--- config.mk ---
export PLATFORM = asap7
export DESIGN_NAME = out_port_fifo_flat
export DESIGN_NICKNAME = d
export VERILOG_FILES = /design/src/rtl/cpu_io_pkg.sv /design/src/rtl/out_port_fifo_if.sv /design/src/rtl/out_fifo_ram.sv /design/src/rtl/out_port_fifo.sv /design/src/flat_wrapper.sv
export SDC_FILE = /design/constraint.sdc
export NUM_CORES = 1
export LEC_CHECK = 0
export ABC_AREA = 1
export BUFFER_PORTS_ARGS = -buffer_cell BUFx2_ASAP7_75t_R
export CAP_MARGIN = 20
export CORE_MARGIN = 1
export CORE_UTILIZATION = 50
export CORNER = BC
export DETAILED_ROUTE_END_ITERATION = 8
export GPL_ROUTABILITY_DRIVEN = 0
export PLACE_DENSITY_LB_ADDON = 0.2
export RECOVER_POWER = 25
export SLEW_MARGIN = 5
export SYNTH_ARGS = -nofsm -noshare
export SYNTH_HDL_FRONTEND = slang
export SYNTH_HIERARCHICAL = 1
export SYNTH_MINIMUM_KEEP_SIZE = 0
export SYNTH_SLANG_ARGS = --single-unit
--- constraint.sdc ---
# times in ps, capacitances in fF
create_clock -name clk -period 260 [get_ports clk]
set_clock_uncertainty 15 [all_clocks]
set_input_delay 52 -clock clk [delete_from_list [all_inputs] [get_ports clk]]
set_output_delay 52 -clock clk [all_outputs]
set_load 3 [all_outputs]
--- src/rtl/cpu_io_pkg.sv ---
// Shared constants for the processor output-port path.
package cpu_io_pkg;

  localparam int unsigned OUT_DATA_W     = 16;
  localparam int unsigned OUT_FIFO_DEPTH = 4;

  // Occupancy counter width: must represent 0..depth inclusive.
  function automatic int unsigned occWidth(input int unsigned depth);
    return $clog2(depth) + 1;
  endfunction

endpackage

--- src/rtl/out_port_fifo_if.sv ---
// Consumer-side valid/ready handshake of the output-port FIFO.
interface out_port_fifo_if #(
  parameter int unsigned DATA_W = 16
);
  logic              port_valid;
  logic [DATA_W-1:0] port_data;
  logic              port_ready;

  modport master (output port_valid, output port_data, input port_ready);
  modport slave  (input port_valid, input port_data, output port_ready);
endinterface

--- src/rtl/out_fifo_ram.sv ---
// DEPTH x DATA_W register array, synchronous write, asynchronous read.
module out_fifo_ram #(
  parameter  int unsigned DATA_W = 16,
  parameter  int unsigned DEPTH  = 4,
  localparam int unsigned ADDR_W = $clog2(DEPTH)
) (
  input  logic              clk,
  input  logic              we,
  input  logic [ADDR_W-1:0] waddr,
  input  logic [DATA_W-1:0] wdata,
  input  logic [ADDR_W-1:0] raddr,
  output logic [DATA_W-1:0] rdata
);

  logic [DATA_W-1:0] mem [DEPTH];

  // Storage is deliberately left out of reset.
  always_ff @(posedge clk) begin
    if (we) mem[waddr] <= wdata;
  end

  assign rdata = mem[raddr];

endmodule

--- src/rtl/out_port_fifo.sv ---
// Output-port buffer behind write-back: captures OUT results, drains them
// over valid/ready, and reports full to the hazard unit for stalling.
module out_port_fifo
  import cpu_io_pkg::*;
#(
  parameter  int unsigned DATA_W = OUT_DATA_W,
  parameter  int unsigned DEPTH  = OUT_FIFO_DEPTH,
  localparam int unsigned ADDR_W = $clog2(DEPTH),
  localparam int unsigned CNT_W  = occWidth(DEPTH)
) (
  input  logic                clk,
  input  logic                reset,
  input  logic                out_en,
  input  logic [DATA_W-1:0]   out_data,
  output logic                full,
  output logic [CNT_W-1:0]    count,
  output logic                overflow,
  output logic [DATA_W-1:0]   last_out,
  out_port_fifo_if.master     consumer
);

  logic [ADDR_W-1:0] wrPtr, rdPtr, wrNext, rdNext;
  logic [CNT_W-1:0]  cntNext;
  logic [DATA_W-1:0] headNext, ramRdata, headQ;
  logic              validQ, pop, push, drop;

  out_fifo_ram #(.DATA_W(DATA_W), .DEPTH(DEPTH)) uRam (
    .clk   (clk),
    .we    (push),
    .waddr (wrPtr),
    .wdata (out_data),
    .raddr (rdNext),
    .rdata (ramRdata)
  );

  // Handshake decode and next-state pointer/count computation.
  always_comb begin
    pop     = validQ && consumer.port_ready;
    push    = out_en && (!full || pop);
    drop    = out_en && full && !pop;
    wrNext  = push ? wrPtr + ADDR_W'(1) : wrPtr;
    rdNext  = pop  ? rdPtr + ADDR_W'(1) : rdPtr;
    cntNext = count;
    if (push && !pop) cntNext = count + CNT_W'(1);
    if (pop && !push) cntNext = count - CNT_W'(1);
    // The next head is the incoming word when it lands at the new read slot.
    headNext = ramRdata;
    if (push && (wrPtr == rdNext)) headNext = out_data;
    if (cntNext == '0)             headNext = '0;
  end

  always_ff @(posedge clk or negedge reset) begin
    if (!reset) begin
      wrPtr    <= '0;
      rdPtr    <= '0;
      count    <= '0;
      full     <= 1'b0;
      validQ   <= 1'b0;
      headQ    <= '0;
      overflow <= 1'b0;
      last_out <= '0;
    end else begin
      wrPtr    <= wrNext;
      rdPtr    <= rdNext;
      count    <= cntNext;
      full     <= (cntNext == CNT_W'(DEPTH));
      validQ   <= (cntNext != '0);
      headQ    <= headNext;
      if (drop) overflow <= 1'b1;
      if (push) last_out <= out_data;
    end
  end

  assign consumer.port_valid = validQ;
  assign consumer.port_data  = headQ;

endmodule
--- src/flat_wrapper.sv ---
// flat-port wrapper written by rule: the top's interface ports become plain ports
module out_port_fifo_flat import cpu_io_pkg::*;
#(
  parameter  int unsigned DATA_W = OUT_DATA_W,
  parameter  int unsigned DEPTH  = OUT_FIFO_DEPTH,
  localparam int unsigned ADDR_W = $clog2(DEPTH),
  localparam int unsigned CNT_W  = occWidth(DEPTH)
)
  (clk, reset, out_en, out_data, full, count, overflow, last_out, consumer_port_valid, consumer_port_data, consumer_port_ready);
  out_port_fifo_if #(.DATA_W(DATA_W)) consumer_i ();
  input  logic clk;
  input  logic reset;
  input  logic out_en;
  input  logic [DATA_W-1:0] out_data;
  output logic full;
  output logic [CNT_W-1:0] count;
  output logic overflow;
  output logic [DATA_W-1:0] last_out;
  output wire logic [$bits(consumer_i.port_valid)-1:0] consumer_port_valid;
  output wire logic [$bits(consumer_i.port_data)-1:0] consumer_port_data;
  input wire logic [$bits(consumer_i.port_ready)-1:0] consumer_port_ready;
  assign consumer_port_valid = consumer_i.port_valid;
  assign consumer_port_data = consumer_i.port_data;
  assign consumer_i.port_ready = consumer_port_ready;
  out_port_fifo #(.DATA_W(DATA_W), .DEPTH(DEPTH)) u_core (.clk(clk), .reset(reset), .out_en(out_en), .out_data(out_data), .full(full), .count(count), .overflow(overflow), .last_out(last_out), .consumer(consumer_i));
endmodule
==> results of run 1 <==
## cell usage after synthesis, types with 4 or more instances
cell type	instances	area share
INVx1_ASAP7_75t_R	159	0.074
OAI21x1_ASAP7_75t_R	136	0.17
NOR2x1_ASAP7_75t_R	105	0.098
DFFHQNx1_ASAP7_75t_R	64	0.20
DFFASRHQNx1_ASAP7_75t_R	42	0.17
NAND2x1_ASAP7_75t_R	35	0.033
NAND3x1_ASAP7_75t_R	34	0.058
AOI21x1_ASAP7_75t_R	18	0.022
AND3x1_ASAP7_75t_R	17	0.016
AO21x1_ASAP7_75t_R	16	0.015
NOR3x1_ASAP7_75t_R	16	0.027
BUFx2_ASAP7_75t_R	14	0.011
BUFx6f_ASAP7_75t_R	13	0.020
NOR2x2_ASAP7_75t_R	12	0.019
BUFx3_ASAP7_75t_R	11	0.010
NAND2x2_ASAP7_75t_R	9	0.014
XOR2x2_ASAP7_75t_R	7	0.012
INVx3_ASAP7_75t_R	5	0.0039
BUFx12f_ASAP7_75t_R	4	0.011
## final cells by class
cell class | count | area [um^2] | share of cell area
tie cells | 42 | 1.84 | 0.0178
multi-input cells | 410 | 46.1 | 0.446
inverters | 168 | 7.70 | 0.0746
repair buffers | 90 | 8.03 | 0.0778
clock buffers | 16 | 2.08 | 0.0202
flip-flops and latches | 106 | 34.6 | 0.335
well taps | 100 | 2.92 | 0.0282
## critical path: stages (launching register included)
cell                     delay (ps)
DFFASRHQNx1_ASAP7_75t_R          53
INVx1_ASAP7_75t_R                18
OAI21x1_ASAP7_75t_R              14
NAND2x1_ASAP7_75t_R              21
INVx2_ASAP7_75t_R                14
BUFx3_ASAP7_75t_R                26
NOR2x1_ASAP7_75t_R               13
NOR2x1_ASAP7_75t_R               11
NOR2x1_ASAP7_75t_R                9
INVx1_ASAP7_75t_R                 8
AOI21x1_ASAP7_75t_R              11
NOR2x1_ASAP7_75t_R               12
NOR2x1_ASAP7_75t_R                9
## path summary, 6_finish.rpt
path / to / from / cells past startpoint
min in group clk: u_core/uRam/mem[1][4] / out_data[4] / 3
min reg2reg: u_core/overflow / u_core/overflow / 1
max: u_core/consumer.port_data[15] / u_core/rdPtr[0] / 12
min: u_core/consumer.port_data[8] / reset / 1
max in group asynchronous: u_core/rdPtr[0] / reset / 1
max reg2reg: u_core/consumer.port_data[15] / u_core/rdPtr[0] / 12
## kinds of logic after synthesis
| logic type | Yosys count | share of synthesized area |
|---|---|---|
| flip-flops | 106 | 0.370 |
| AND/OR/NAND/NOR | 232 | 0.272 |
| XOR/XNOR | 8 | 0.0137 |
| AO/OA/AOI/OAI | 170 | 0.207 |
| buffers and inverters | 212 | 0.137 |
| other | 1 | 0.000468 |
## per-layer routing
metal / vias up / GRT usage / part of all wire
M7: - / 0 / 0
M6: 0 / 0 / 0
M5: 0 / 0.0233 / 0.025
M4: 37 / 0.0165 / 0.059
M3: 217 / 0.183 / 0.51
M2: 3249 / 0.204 / 0.41
M1: 2368 / - / -
## stage by stage
stage          hold slack, ps  worst slack, ps  power (mW)  setup TNS (ps)   util
4_1_cts                  8.15             4.73        4.16               0  0.560
3_5_place_dp             23.0           -0.654        3.77           -1.15  0.548
6_report                 3.56             10.8        4.15               0  0.562
2_1_floorplan            20.1             14.9        3.52               0      -
5_1_grt                  7.86            0.434        4.31               0  0.562
3_3_place_gp             22.4            0.446        3.75               0  0.548
## what timing repair did
| action | CTS | global route |
|---|---|---|
| endpoints found under the setup margin | 0 | 16 |
| setup buffers | 0 | 3 |
| resized for setup | 0 | 3 |
## power by group through the flow
stage	combinational (mW)	sequential, mW	clock (mW)
after floorplan	2.28	1.24	0
after global placement	2.48	1.27	0
after detailed placement	2.50	1.27	0
after CTS	2.50	1.25	0.402
after global routing	2.63	1.26	0.420
final	2.51	1.25	0.401
## state kept, by name, summed over array words and instances, names as in the netlist
name and count:
u_core/uRam/mem 64, u_core/last_out 16, u_core/wrPtr 2, u_core/count 3, u_core/consumer.port_data 16, u_core/consumer.port_valid 1
u_core/overflow 1, u_core/full 1, u_core/rdPtr 2
==> impl.org, run 1 <==
** Route
- Iter 0 DRT Violations :: 88
- Dividing the detail-routed wire length by the instance count gives 1.84 um.
- M4 WL :: 102 um
- Total wirelength of the detailed-routed design :: 1720 um
- In the final routing, the length of wire on M2 measures 702 um.
- For this run, the detailed router's first-pass iteration total came to 4.
- Detailed routing placed a total of 870 um of wire on M3.
- Post-route DRC violation count :: 0
- Detailed routing inserted a total of 5871 vias.
- Remaining antenna violation count after routing :: 0
- After detailed routing, the number of vias per cell comes to 6.30.

** Final layout
- With fillers left out, the area of the finished cells amounts to 103 um^2.
- The library cells used most frequently in the layout, excluding fill and tap cells, are INVx1_ASAP7_75t_R, OAI21x1_ASAP7_75t_R, NOR2x1_ASAP7_75t_R.
- The library cell used most frequently in the layout, excluding fill and tap cells, is INVx1_ASAP7_75t_R.
- The net count of the finished layout is 847.
- Antenna Diode Count :: 0
- Area added between synthesis and finish :: 10.3%
- Fillers :: 991
- The finished layout holds 932 standard cells, fillers aside.
- Of the cells placed in the final design, the portion with a size suffix greater than 1 is 0.179.

** Global routing
- Number of global-route vias before repair :: 5576
- Aggregate global-route resource usage :: 0.0880
- Total global routing overflow :: 0
- Entering global routing, the biggest net connects 43 pins.
- Wire length of the first global-routing pass :: 2780 um

** Synth
- Share of synthesized area occupied by flip-flops and latches :: 0.370
- Share of flip-flops with an asynchronous set or reset after synthesis :: 0.396
- The synthesized design contains 106 register bits.
- Primary flip-flop cell chosen by synthesis mapping :: DFFHQNx1_ASAP7_75t_R
- Mean instance size in the synthesized netlist :: 0.128 um^2
- Number of distinct library cells after synthesis :: 28
- During synthesis, Yosys emitted a total of 34 warnings.
- After synthesis the cells add up to 93.5 um^2.
- Gate Count Post-Synth :: 729

** Setup path
- Crit path required time :: 281 ps
- Crit path arrival time :: 270 ps
- The worst register-to-register path has a setup slack of 11 ps.
- CP max FO :: 12
- The critical path in this run is classified as reg2reg.
- STA classifies the critical path endpoint as a register.
- Launching element type of the critical path :: register

** Power
- Part of the power in combinational logic :: 0.604
- Of the total power, the clock network draws 0.096.
- Total leakage power :: 52.1 nW
- Of the total power, registers draw 0.300.
- Max VDD drop :: 10.6 mV
- Switching share of power :: 0.481
- Dividing total power by cell area gives a power density of 40300 mW/mm^2.
- Cell internal power was estimated by the tool at 2.15 mW.
- For this design the total switching power over the nets is 2.00 mW.

** Floorplan
- For this configuration, the core starts out at a cell density of 0.509.
- The floorplan step set the die height to 15.7 um.
- For this design the top-level I/O count stands at 58.
- The die is 15.7 um wide.
- The region available for standard cell placement spans 184 um^2.
- The floorplan step defined a die boundary enclosing 246 um^2.
- Row generation in the floorplan step produced 50 rows.

** Flow run
- Across the run, the number of max-cap violations was 0.

** Clocking
- Counting the buffers created by CTS gives 9.
- TritonCTS built the clock tree.
- CTS Hold Bufs :: 0
- The H-tree was split into 3 levels.
- Counting every sink on the clock net gives 106.
- Worst-case clock buffer depth :: 2
- Clock tree synthesis selected as its root buffer the cell BUFx4_ASAP7_75t_R.
- After clock tree synthesis, the clock-pin slew on the worst setup and hold paths is 23 ps.
- Clock insertion delay at the later pin of the skew report :: 49 ps

** Timing
- Of the available clock period, the critical path in the final layout requires 0.959.
- Setup repair after global routing missed its margin :: false
- The number of hold violations in the final report is 0.
- Maximum clock rate :: 4010 MHz
- Measured against its own limit, the worst slew margin works out to 0.524.
- For the pin with the worst max-slew slack, the measured transition is 152 ps.
- Final Slew Violations :: 0
- Final Critical Period :: 249 ps
- Setup violation total in the final timing report :: 0

** Place
- HPWL after detailed placement :: 1300 um
- Total placed instance area :: 101 um^2
- Quantity of I/O buffers inserted on ports :: 57
- Cell Count Post-Placement :: 913

** Min path
- Worst Hold Class :: in2async

** Run status
- Status :: finished, final reports clean
Power figures use the tool's default switching activity.
==> run 2: changes to the inputs <==
- clock period: 260 -> 205 ps (I/O delays scaled with it)
==> run 2 against run 1 <==
Against the previous run:
- the run now ends with setup timing unresolved
- combinational power rose by 42%
- non-clock buffer count rose by 65
- cell area rose by 9.2%
- sequential cell count did not move
- setup slack got worse by 47 ps
- register-to-register slack got worse by 47 ps
- first-iteration DRC count fell by 34%
- sequential share of layout area fell by 2.8 points
- sequential power rose by 26%
- clock power rose by 21%
- largest cell class unchanged
- largest power group unchanged
- highest routed layer unchanged
==> impl.org, run 2 (synthesis gave the netlist of run 1 again) <==
** Final layout
- Compared with the post-synthesis result, the final layout area differs by 20.5%.
- The final core utilization came to 0.614 (+0.0517).
- Most frequent cells in the layout :: INVx1_ASAP7_75t_R, OAI21x1_ASAP7_75t_R, NOR2x1_ASAP7_75t_R
- Leaving out fill and tap cells, the most frequent cell in the layout is INVx1_ASAP7_75t_R.
- Share of layout cells above drive strength 1 :: 0.257 (+0.0782)
- The register with the most flip-flops in the final layout is u_core/uRam/mem.
- Antenna Diode Count :: 0 (unchanged)
- The number of filler cells placed in the layout came to 983 (-0.81%).
- The number of nets in the final layout was 913 (+7.8%).
- Seq. cell area :: 34.6 um^2 (unchanged)
- Number of flip-flops in the largest register :: 64 (unchanged)
- The final non-filler cell total came to 998 (+7.1%).
- The area taken by multi-input logic gates was 47.4 um^2 (+2.8%).

** Floorplan
- Die W :: 15.7 um (unchanged)
- Die Outline Area :: 246 um^2 (unchanged)
- The area of the placeable core came to 184 um^2 (unchanged).
- Die boundary height :: 15.7 um (unchanged)
- The number of placement rows is 50 (unchanged).
- I/O pins :: 58 (unchanged)
- The effective utilization at floorplan is 0.509 (unchanged).

** Setup path
- STA classifies the critical path endpoint as a register.
- Crit path required time :: 228 ps (-53 ps)
- CP max FO :: 9 (-3)
- Crit path kind :: reg2reg
- Launching element type of the critical path :: register
- Crit path arrival time :: 264 ps (-6 ps)

** Flow run
- Max Cap Violations :: 0 (unchanged)

** Timing
- The final clock period utilization by the worst path is 1.18 (+0.219).
- Setup violation total in the final timing report :: 99 (+99)
- The accumulated negative setup slack was -1934 ps (-1934 ps).
- The final critical delay including setup and external delays is 241 ps (-7.89 ps).
- Final worst-path setup slack :: -36.4 ps (-47.1 ps)
- Max transition margin :: 0.749 (+0.225)
- The number of hold violations in the final report was 0 (unchanged).
- Setup repair after global routing could not meet its margin everywhere.
- The count of pins over their slew limit is 0 (unchanged).
- The achievable clock frequency came to 4140 MHz (+3.3%).
- Measured slew at the worst slew-check pin :: 80.2 ps (-72.0 ps)

** Route
- The total number of vias is 6098 (+3.9%).
- The via density per instance came to 6.11 (-3.0%).
- Number of iterations in the first detailed-routing pass :: 4 (unchanged)
- Remaining antenna violation count after routing :: 0 (unchanged)
- Routed wirelength normalized by instance count :: 1.81 um (-2.0%)
- Iter 0 DRT Violations :: 58 (-34%)
- Post-route DRC violation count :: 0 (unchanged)
- Total wirelength of the detailed-routed design :: 1800 um (+4.9%)

** Clocking
- Clock tree synthesis selected as its root buffer the cell BUFx4_ASAP7_75t_R.
- Clock sink count :: 106 (unchanged)
- Cts bufs inserted :: 9 (unchanged)
- The worst-case clock buffer depth was 2 (unchanged).
- Number of levels the H-tree was split into :: 3 (unchanged)
- The latest clock arrival within the worst-skew pair is 51 ps (about the same).
- Register clock-pin slew on the reported worst setup and hold paths :: 22 ps (about the same)
- TritonCTS built the clock tree.

** Place
- HPWL after detailed placement :: 1320 um (+1.2%)
- The worst slack at placement was -44.4 ps (-43.8 ps).
- The number of buffers added on ports was 57 (unchanged).
- Cell Count Post-Placement :: 945 (+3.5%)

** Power
- Cell area power density :: 49900 mW/mm^2 (+24%)
- The highest ir drop seen on vdd came to 13.4 mV (+26%).
- The leakage power total came to 61.8 nW (+19%).

** Global routing
- The global-route wire length before repair is 2970 um (+6.6%).
- Aggregate global-route resource usage :: 0.0944 (+0.00641)
- Maximum number of pins on one net before global-route repair :: 25 (-42%)
- The number of global-route vias before repair was 6065 (+8.8%).
- Total global routing overflow :: 0 (unchanged)

** Run status
- The flow ran to the end, but the final reports show violations.
- The checks that failed: setup timing.

** Min path
- Worst Hold Class :: in2reg
==> run 2: cell types whose count changed in the layout (fill, tap and decap cells not counted), moves of 3 or more <==
| cell | before | now |
|---|---|---|
| NAND3x1_ASAP7_75t_R | 34 | 28 |
| INVx1_ASAP7_75t_R | 158 | 155 |
| NOR2x1_ASAP7_75t_R | 105 | 99 |
| BUFx2_ASAP7_75t_R | 60 | 75 |
| BUFx12f_ASAP7_75t_R | 0 | 5 |
| NAND3x2_ASAP7_75t_R | 1 | 7 |
| BUFx6f_ASAP7_75t_R | 9 | 41 |
| BUFx3_ASAP7_75t_R | 22 | 29 |
| BUFx4f_ASAP7_75t_R | 0 | 3 |
| NOR2x2_ASAP7_75t_R | 12 | 18 |
==> run 2: per-stage QoR <==
stage               power (mW)  hold slack [ps]  cell area (um^2)
global placement          4.89             21.9               104
finish                    5.63             3.31               113
floorplan                 4.48             9.10              95.9
detailed placement        4.93             22.6               104
CTS                       5.61           0.0145               112
global route              5.84            0.682               113
==> run 2: worst paths after layout <==
kind / depth (start not counted) / from / slack (ps) / end
setup / recovery: 13 / u_core/rdPtr[0] / -36 / u_core/consumer.port_data[10]
hold / removal: 3 / out_data[0] / 3 / u_core/uRam/mem[3][0]
setup reg to reg: 13 / u_core/rdPtr[0] / -36 / u_core/consumer.port_data[10]
hold reg to reg: 1 / u_core/overflow / 23 / u_core/overflow
max in group asynchronous: 4 / reset / 134 / u_core/consumer.port_data[11]
min in group asynchronous: 4 / reset / 9 / u_core/count[0]
==> run 2: repair_timing <==
item                                   4_1_cts  5_1_grt
pin swaps                                  119       27
endpoints found under the hold margin       58        2
hold buffers                                16        1
gates cloned                                10        0
setup endpoints to repair                   98      102
resized for setup                           65       12
setup buffers                                8        3
==> run 2: final cells by class <==
class	count	area share
Sequential cell	106	0.307
Tie cell	42	0.0163
Tap cell	100	0.0259
Timing Repair Buffer	155	0.141
Clock inverter	3	0.00194
Multi-Input combinational cell	410	0.420
Timing Repair inverter	1	0.00129
Clock buffer	13	0.0154
Inverter	168	0.0706
==> run 2: where the power goes <==
group,switching [mW],internal [mW],leakage (nW)
logic,2.20,1.37,45.3
clock network,0.262,0.223,1.59
registers,0.232,1.34,14.9
==> run 2: critical path, stage by stage, from the launching register on <==
cell	delay, ps
DFFASRHQNx1_ASAP7_75t_R	48
BUFx3_ASAP7_75t_R	20
INVx2_ASAP7_75t_R	7
OAI21x1_ASAP7_75t_R	12
NAND2x2_ASAP7_75t_R	18
INVx4_ASAP7_75t_R	13
BUFx12f_ASAP7_75t_R	19
NOR2x1_ASAP7_75t_R	10
NOR2x1_ASAP7_75t_R	11
NOR2x1_ASAP7_75t_R	8
INVx1_ASAP7_75t_R	8
AOI21x1_ASAP7_75t_R	10
NOR2x1_ASAP7_75t_R	13
NOR2x2_ASAP7_75t_R	8
==> run 2: routing by layer <==
layer / track usage / part of all wire / wire (um)
M2: 0.223 / 0.41 / 736
M3: 0.190 / 0.50 / 892
M4: 0.0207 / 0.068 / 122
M5: 0.0255 / 0.028 / 51
M6: 0 / 0 / 0
M7: 0 / 0 / 0
